--- src/rtl/csr_xbar_pkg.sv ---
// csr_xbar_pkg: FSM state encoding and response status constants shared by the
// CSR router and its address decoder.
package csr_xbar_pkg;

  typedef enum logic [1:0] {
    IDLE,
    ISSUE,
    WAIT,
    RSP
  } xbar_state_e;

  localparam int STATUS_W = 3;

  localparam logic [1:0] CAUSE_UNMAPPED = 2'b01;
  localparam logic [1:0] CAUSE_TIMEOUT  = 2'b10;

  // Router-generated statuses always carry the exception bit.
  function automatic logic [STATUS_W-1:0] exc_status(input logic [1:0] cause);
    return {1'b1, cause};
  endfunction

endpackage

--- src/rtl/csr_xbar_decode.sv ---
// csr_xbar_decode: combinational CSR address decode against the per-target
// base/limit table; lowest matching index wins, miss flags an unmapped address.
module csr_xbar_decode
  import csr_xbar_pkg::*;
#(
  parameter int ADDR_WIDTH = 32,
  parameter int N_TGT      = 4,
  parameter logic [N_TGT*ADDR_WIDTH-1:0] TGT_BASE  = {N_TGT{{ADDR_WIDTH{1'b0}}}},
  parameter logic [N_TGT*ADDR_WIDTH-1:0] TGT_LIMIT = {N_TGT{{ADDR_WIDTH{1'b0}}}}
) (
  input  logic [ADDR_WIDTH-1:0] addr,
  output logic [N_TGT-1:0]      hit,
  output logic                  miss
);

  logic found;

  always_comb begin
    hit   = '0;
    found = 1'b0;
    for (int i = 0; i < N_TGT; i++) begin
      if (!found &&
          (addr >= TGT_BASE[i*ADDR_WIDTH +: ADDR_WIDTH]) &&
          (addr <= TGT_LIMIT[i*ADDR_WIDTH +: ADDR_WIDTH])) begin
        hit[i] = 1'b1;
        found  = 1'b1;
      end
    end
    miss = !found;
  end

endmodule

--- src/rtl/csr_xbar.sv ---
// csr_xbar: routes one CSR access at a time to a single target and returns its
// response. Define CSR_XBAR_TIMEOUT_EN to turn silent targets into a timeout exception.
module csr_xbar
  import csr_xbar_pkg::*;
#(
  parameter int ADDR_WIDTH  = 32,
  parameter int REG_WIDTH   = 32,
  parameter int N_TGT       = 4,
  parameter logic [N_TGT*ADDR_WIDTH-1:0] TGT_BASE  = {N_TGT{{ADDR_WIDTH{1'b0}}}},
  parameter logic [N_TGT*ADDR_WIDTH-1:0] TGT_LIMIT = {N_TGT{{ADDR_WIDTH{1'b0}}}},
  parameter int TIMEOUT_CYC = 16
) (
  input  logic                        clk,
  input  logic                        rst_n,
  input  logic                        csr_valid,
  output logic                        csr_ready,
  input  logic [1:0]                  csr_op,
  input  logic [2:0]                  csr_funct3,
  input  logic [4:0]                  csr_imm,
  input  logic [REG_WIDTH-1:0]        rs1_val,
  input  logic [ADDR_WIDTH-1:0]       csr_addr,
  output logic                        csr_rvalid,
  output logic [REG_WIDTH-1:0]        csr_rdata,
  output logic [STATUS_W-1:0]         csr_reg_rsp,
  input  logic                        csr_rrsp,
  output logic [N_TGT-1:0]            tgt_reg_en,
  output logic [ADDR_WIDTH-1:0]       tgt_addr,
  output logic [4:0]                  tgt_csr_imm,
  output logic [REG_WIDTH-1:0]        tgt_rs1_val,
  output logic [2:0]                  tgt_funct3,
  output logic [1:0]                  tgt_reg_op,
  input  logic [N_TGT-1:0]            tgt_rvalid,
  input  logic [N_TGT*REG_WIDTH-1:0]  tgt_rdata,
  input  logic [N_TGT*STATUS_W-1:0]   tgt_act_rsp,
  output logic [N_TGT-1:0]            tgt_rrsp
);

  xbar_state_e          state_q, state_d;
  logic [N_TGT-1:0]     sel_q;
  logic [N_TGT-1:0]     dec_hit;
  logic                 dec_miss;
  logic                 busy;
  logic                 accept;
  logic                 sel_rvalid;
  logic [REG_WIDTH-1:0] sel_rdata;
  logic [STATUS_W-1:0]  sel_rsp;
  logic                 timeout_hit;

  csr_xbar_decode #(
    .ADDR_WIDTH (ADDR_WIDTH),
    .N_TGT      (N_TGT),
    .TGT_BASE   (TGT_BASE),
    .TGT_LIMIT  (TGT_LIMIT)
  ) u_decode (
    .addr (csr_addr),
    .hit  (dec_hit),
    .miss (dec_miss)
  );

  assign busy       = (state_q == ISSUE) || (state_q == WAIT);
  assign accept     = (state_q == IDLE) && csr_valid;
  assign csr_ready  = (state_q == IDLE);
  assign csr_rvalid = (state_q == RSP);
  assign tgt_reg_en = (state_q == ISSUE) ? sel_q : '0;
  assign tgt_rrsp   = busy ? sel_q : '0;

  // Only the selected target's response is visible; others are masked off.
  always_comb begin
    sel_rvalid = busy && |(tgt_rvalid & sel_q);
    sel_rdata  = '0;
    sel_rsp    = '0;
    for (int i = 0; i < N_TGT; i++) begin
      if (sel_q[i]) begin
        sel_rdata = sel_rdata | tgt_rdata[i*REG_WIDTH +: REG_WIDTH];
        sel_rsp   = sel_rsp | tgt_act_rsp[i*STATUS_W +: STATUS_W];
      end
    end
  end

`ifdef CSR_XBAR_TIMEOUT_EN
  localparam int CNT_W = $clog2(TIMEOUT_CYC + 1);

  logic [CNT_W-1:0] cnt_q;

  always_ff @(posedge clk or negedge rst_n) begin
    if (!rst_n) begin
      cnt_q <= '0;
    end else if (busy) begin
      cnt_q <= cnt_q + 1'b1;
    end else begin
      cnt_q <= '0;
    end
  end

  // A response arriving in the expiry cycle takes priority over the timeout.
  assign timeout_hit = busy && !sel_rvalid && (cnt_q == CNT_W'(TIMEOUT_CYC - 1));
`else
  logic unused_timeout_cfg;
  assign unused_timeout_cfg = ^32'(TIMEOUT_CYC);
  assign timeout_hit        = 1'b0;
`endif

  always_comb begin
    state_d = state_q;
    unique case (state_q)
      IDLE:        if (csr_valid) state_d = dec_miss ? RSP : ISSUE;
      ISSUE, WAIT: state_d = (sel_rvalid || timeout_hit) ? RSP : WAIT;
      RSP:         if (csr_rrsp) state_d = IDLE;
      default:     state_d = IDLE;
    endcase
  end

  always_ff @(posedge clk or negedge rst_n) begin
    if (!rst_n) begin
      state_q <= IDLE;
    end else begin
      state_q <= state_d;
    end
  end

  // Payload is latched at accept; the response is frozen on entry to RSP.
  always_ff @(posedge clk or negedge rst_n) begin
    if (!rst_n) begin
      sel_q       <= '0;
      tgt_addr    <= '0;
      tgt_csr_imm <= '0;
      tgt_rs1_val <= '0;
      tgt_funct3  <= '0;
      tgt_reg_op  <= '0;
      csr_rdata   <= '0;
      csr_reg_rsp <= '0;
    end else if (accept) begin
      sel_q       <= dec_hit;
      tgt_addr    <= csr_addr;
      tgt_csr_imm <= csr_imm;
      tgt_rs1_val <= rs1_val;
      tgt_funct3  <= csr_funct3;
      tgt_reg_op  <= csr_op;
      if (dec_miss) begin
        csr_rdata   <= '0;
        csr_reg_rsp <= exc_status(CAUSE_UNMAPPED);
      end
    end else if (sel_rvalid) begin
      csr_rdata   <= sel_rdata;
      csr_reg_rsp <= sel_rsp;
    end else if (timeout_hit) begin
      csr_rdata   <= '0;
      csr_reg_rsp <= exc_status(CAUSE_TIMEOUT);
    end
  end

endmodule

--- config.mk ---
export PLATFORM = ihp-sg13g2
export DESIGN_NAME = csr_xbar
export DESIGN_NICKNAME = d
export VERILOG_FILES = /design/src/rtl/csr_xbar_pkg.sv /design/src/rtl/csr_xbar_decode.sv /design/src/rtl/csr_xbar.sv
export SDC_FILE = /design/constraint.sdc
export NUM_CORES = 1
export LEC_CHECK = 0
export BUFFER_PORTS_ARGS = -buffer_cell sg13g2_buf_2
export CELL_PAD_IN_SITES_DETAIL_PLACEMENT = 1
export CELL_PAD_IN_SITES_GLOBAL_PLACEMENT = 1
export CORE_MARGIN = 24
export CORE_UTILIZATION = 25
export CTS_BUF_LIST = sg13g2_buf_8 sg13g2_buf_16
export CTS_CLUSTER_DIAMETER = 30
export DETAILED_ROUTE_END_ITERATION = 8
export HOLD_SLACK_MARGIN = 0.06
export PLACE_DENSITY_LB_ADDON = 0.15
export SLEW_MARGIN = 20
export SYNTH_ARGS = -nofsm -noshare
export SYNTH_HDL_FRONTEND = slang
export SYNTH_HIERARCHICAL = 1
export SYNTH_SLANG_ARGS = --single-unit
--- constraint.sdc ---
create_clock -name clk -period 1.33 [get_ports clk]
set_input_delay 0.399 -clock clk [delete_from_list [all_inputs] [get_ports clk]]
set_output_delay 0.399 -clock clk [all_outputs]
set_load 0.1 [all_outputs]
## Word level (Yosys, flattened, before mapping)

Cells that the tools add are included.

- Flip-flop bits (word level): 115
- Output and inout port bits: 119

- Muxes and demuxes: 28
- Reduce and logical (&&, ||, !) cells: 15
- Order comparisons: 1
- Bitwise logic cells: 7
- Equality and inequality tests: 6

Operators by type and width:

| cell | number |
|---|---|
| $mux 32 | 7 |
| $or 32x32->32 | 3 |
| $le 32x1->1 const B | 1 |
| $mux 3 | 7 |
| $or 3x3->3 | 3 |
| $mux 1 | 8 |
| $mux 4 | 2 |
| $mux 2 | 3 |
| $pmux 2 s3 | 1 |
| $logic_and 1x1->1 | 5 |
| $and 4x4->4 | 1 |
| $eq 2x2->1 const B | 2 |
| $ne 2x2->1 const B | 2 |
| $reduce_and 2->1 | 2 |
| $reduce_or 4->1 | 1 |
| $logic_not 1->1 | 3 |
| $eq 2x1->1 const B | 1 |
| $logic_not 2->1 | 1 |
| $ne 2x1->1 const B | 1 |
| $reduce_bool 2->1 | 1 |
| $reduce_or 2->1 | 1 |
| $logic_or 1x1->1 | 1 |

## Logic depth before layout (Yosys ltp)

- Depth after elaboration: 14
- Gate-level depth with buffers: 8
- Mapped depth without buffers: 6

## Hierarchy

Netlist, hierarchy kept.

Modules (own cells, without submodules):

| module | cells an instance | area an instance (um^2) | times used |
|---|---|---|---|
| csr_xbar | 436 | 9,698.9 | 1 |
| csr_xbar_decode | 17 | 237.7 | 1 |

## Worst setup path after synthesis

OpenSTA, ideal clock, no wires.

- Kind: input to register
- Start: in csr_addr[28]
- End: reg csr_rdata[10]
- Required time: 1,208 ps
- Cell stages on the path: 8
- Slack: 4 ps
- Library setup time: 122 ps
- Data arrival time: 1,204 ps
- Cell sequence: nor4_2 nand4_1 or2_1 nand3_1 buf_4 buf_4 nand3_1 nand2b_1

- Cells in the longest elaborated chain, start to end: 13

Ends and longest elaborated chain:

| what | line | source |
|---|---|---|
| from (decl) | csr_xbar.sv:21 | `input logic [ADDR_WIDTH-1:0] csr_addr,` |
| $le 32x1->1 * | csr_xbar_decode.sv:24 | `(addr <= TGT_LIMIT[i*ADDR_WIDTH +: ADDR_WIDTH])) begin` |
| $mux 1 | csr_xbar_decode.sv:22 | `if (!found &&` |
| $logic_not 1->1 | csr_xbar_decode.sv:22 |  |
| $logic_and 1x1->1 | csr_xbar_decode.sv:23 | `(addr >= TGT_BASE[i*ADDR_WIDTH +: ADDR_WIDTH]) &&` |
| $mux 1 | csr_xbar_decode.sv:22 |  |
| $logic_not 1->1 | csr_xbar_decode.sv:22 |  |
| $logic_and 1x1->1 | csr_xbar_decode.sv:23 |  |
| $mux 1 | csr_xbar_decode.sv:22 |  |
| $logic_not 1->1 | csr_xbar_decode.sv:22 |  |
| $logic_and 1x1->1 | csr_xbar_decode.sv:23 |  |
| $mux 1 * | csr_xbar_decode.sv:22 |  |
| $ne 2x2->1 (no source line) * | - |  |
| $reduce_and 2->1 (no source line) * | - |  |
| to (signal assigned) | csr_xbar.sv:144 | `csr_rdata <= sel_rdata;` |
| to (decl) | csr_xbar.sv:23 | `output logic [REG_WIDTH-1:0] csr_rdata,` |

Mark *: on every way between the ends. The rest lies on a longest branch, timed or not.
A chain may end at the register's enable or synchronous reset.

## Worst setup path in the final report

- Start: reg state_q[1]
- End: out tgt_rrsp[2]

- Cells in the longest elaborated chain, start to end: 3
- Elaborated cells between the ends (all ways): 4

Ends and longest elaborated chain:

| what | line | source |
|---|---|---|
| from (decl) | csr_xbar.sv:38 | `xbar_state_e state_q, state_d;` |
| from (signal assigned) | csr_xbar.sv:117 | `state_q <= state_d;` |
| $eq 2x1->1 or $eq 2x2->1 (tied branches) | csr_xbar.sv:60 | `assign busy = (state_q == ISSUE) \|\| (state_q == WAIT);` |
| $logic_or 1x1->1 * | csr_xbar.sv:60 |  |
| $mux 4 * | csr_xbar.sv:65 | `assign tgt_rrsp = busy ? sel_q : '0;` |
| to (decl) | csr_xbar.sv:35 | `output logic [N_TGT-1:0] tgt_rrsp` |

Marked as above.

==> impl_metrics.ini <==
[run_status]
status = finished with violations
violations = fanout limit, setup timing

[routing]
via_per_inst = 5.632
drc_errors = 0
detail-route-antenna-nets = 0
vias = 5300
wire_per_inst_um = 37.31
totalWireLength_mm = 35.11
drt_iter0_markers = 194
first_pass_iters = 4

[logic_synthesis]
syn-instance-count = 453
synth_most_common_cell = dfrbpq_1
synthFlopType = dfrbpq_1
ys_top_cells_by_count = dfrbpq_1 (115), mux2_1 (78), a22oi_1 (72)
yosys.area_share.xor_xnor = 0.002922
ys_warn_count = 4
ys_seq_elements = 115
synth_comb_area_leader = multiplexers
yosysSeqAreaShare = 0.5670
synthSimpleGateAreaFrac = 0.1021
synthMuxAreaShare = 0.1424
avgSynthCellArea_um2 = 21.94
synth_top_area_cell = dfrbpq_1
netlist_area_um2 = 9939
synth_top_area_share = 0.5670
yosys-top-cells-area = dfrbpq_1 (57%), mux2_1 (14%), a22oi_1 (7.9%)
synth-compound-area-share = 0.1155
synth_cell_types = 27

[place]
place_hpwl_mm = 30.12
post-place-ws_ns = -0.3597
gp_congestion = 0.6334
port_buffers = 340
placed_area_um2 = 13830

[worst_setup_path]
ff2ff_path_depth = 8
worstPathRequired_ns = 0.93
r2r_start = state_q[0]$_DFFE_PN0P_
r2r_slack_ns = 0.09
critPathCaptureType = output port
critPathMaxStageDelay_ns = 0.19
cp_data_arrival_time_ns = 1.00
crit_path_start_kind = flop
worstPathCellList = xor2_1, and2_2, buf_16
worst-setup-path-type = reg2out
critPathMaxFanout = 4
crit_slowest_cell = dfrbpq_2
rr_endpoint = tgt_rs1_val[28]$_DFFE_PN0P_

[final_layout]
fill_cells = 2681
nets = 1152
antenna_cells = 0
design_area_um2 = 15560
area_delta_synth_final_pct = 56.55
drive_gt1_frac = 0.4867

[run]
cap_violations = 0

[cts]
clock_latency_ns = 0.37
cts_buffers = 49
clock-root-buffer = buf_8
clk_path_buf_depth = 3
path_clk_slew_ns = 0.02
cts.sink_count = 115
holdBufCountCts = 0
cts-htree-levels = 5
cts_tree = built

[sta]
drv_fanout = 1
setup_viol = 9
rsz0062_at_grt = true
max_freq_ghz = 0.7140
slew_headroom = 0.9028
fin_setup_tns_ns = -0.3362
clock_skew_ns = 0.007665
tightest_slew_ns = 0.2437
period_minus_slack_ns = 1.401
fin_crit_sh = 1.053
hold_viol = 0
slew_violations = 0
fin_ws_ns = -0.07055

[hold_path]
min_path_type = in2reg
hp-start = rs1_val[30]
worstHoldPathCells = 2
hold_path_end = tgt_rs1_val[30]$_DFFE_PN0P_

[floorplanning]
dieHeight_um = 247.4
taps = 0
placementRows = 52
coreArea_um2 = 39150
initial_core_util = 0.2538
die_x_um = 247.4
dieArea_um2 = 61200
ios = 341

[global_route]
grt_usage = 0.07447
grt_pass1_wl_mm = 50.64
antenna_found_initial = 0
grt_overflow_total = 0
grt_max_degree = 17
grt_pass1_vias = 6249

[pwr]
cellPowerDensity_nw_per_um2 = 1561
ir_drop_mv = 14.23
p_leak_nw = 1534
[cells by family after synthesis]
logic type / Yosys count
muxes: 78
and+or+nand+nor: 102
DFF: 115
other: 1
buffers and inverters: 43
AOI/OAI and AO/OA: 112
xor gates and xnor gates: 2
[worst max-delay path by stage]
stage | startpoint | endpoint | slack (ns) | depth (start not counted)
2_1_floorplan | csr_addr[28] | csr_rdata[10]$_DFFE_PN0P_ | 0.004 | 8
3_3_place_gp | csr_addr[28] | csr_reg_rsp[2]$_DFFE_PN0P_ | -0.30 | 10
3_5_place_dp | csr_addr[28] | csr_rdata[31]$_DFFE_PN0P_ | -0.36 | 10
4_1_cts | state_q[0]$_DFFE_PN0P_ | tgt_rrsp[2] | -0.1 | 3
5_1_grt | state_q[1]$_DFFE_PN0P_ | tgt_rrsp[1] | -0.13 | 3
6_report | state_q[1]$_DFFE_PN0P_ | tgt_rrsp[2] | -0.07 | 3
[timing repair]
item | CTS | global route
setup buffers | 3 | 0
gates resized for setup | 26 | 6
pin swaps | 8 | 12
gates cloned | 0 | 0
setup endpoints to repair | 15 | 45
[final cells by class]
| type | count | area [um2] | share of cell area |
|---|---|---|---|
| timing repair buffer | 467 | 4699 | 0.3020 |
| multi-input combinational | 294 | 3625 | 0.2330 |
| clock inverter | 13 | 70.76 | 0.004548 |
| tie | 3 | 21.77 | 0.001399 |
| sequential | 115 | 5639 | 0.3624 |
| clock buffer | 49 | 1504 | 0.09667 |
[report_power, final]
group | internal, mW | total (mW) | switching (mW)
registers | 7.06 | 7.64 | 0.585
logic | 3.38 | 11.6 | 8.26
clock network | 3.59 | 5.01 | 1.42
total | 14.0 | 24.3 | 10.3
[routing by layer]
layer | GRT usage | vias up | routed length (um)
Metal5 | 0 | - | 0
Metal4 | 0 | 0 | 163
Metal3 | 0.1416 | 35 | 18570
Metal2 | 0.1570 | 2530 | 16370
Metal1 | - | 2735 | -
[registers in the layout, indices dropped and copies added (netlist names)]
name,flops
csr_rdata,32
csr_reg_rsp,3
tgt_addr,32
tgt_reg_op,2
tgt_rs1_val,32
sel_q,4
tgt_funct3,3
state_q,2
tgt_csr_imm,5
[metrics by stage]
step                power, mW  hold WS, ns    util  cells
finish                  24.28       0.2266  0.3974    941
CTS                     24.48       0.2034  0.3968    941
global placement        19.07       0.2854  0.3530    875
floorplan               16.20       0.3437       -    455
global route            25.28       0.1946  0.3974    941
detailed placement      19.24       0.2914  0.3532    876
[critical path: cells and delay by family (launching register included)]
kind	cells	cell delay [ns]
AND/OR/NAND/NOR	1	0.17
flip-flops	1	0.19
XOR/XNOR	1	0.18
buffers and inverters	1	0.09
[placed cells by master (no fill, tap or decap)]
cell type	count
a21o_2	1
a21oi_1	36
a22oi_1	72
and2_1	3
and2_2	6
buf_1	78
buf_16	22
buf_2	352
buf_4	7
buf_8	57
dfrbpq_1	112
dfrbpq_2	3
inv_1	13
mux2_1	78
nand2_1	4
nand2_2	1
nand2b_1	34
nand3_1	35
nand3b_1	1
nand4_1	2
nor2_1	3
nor2_2	1
nor2b_1	2
nor2b_2	1
nor4_1	1
nor4_2	7
o21ai_1	3
or2_1	1
tielo	3
xnor2_1	1
xor2_1	1
(Power assumes the default switching activity.)
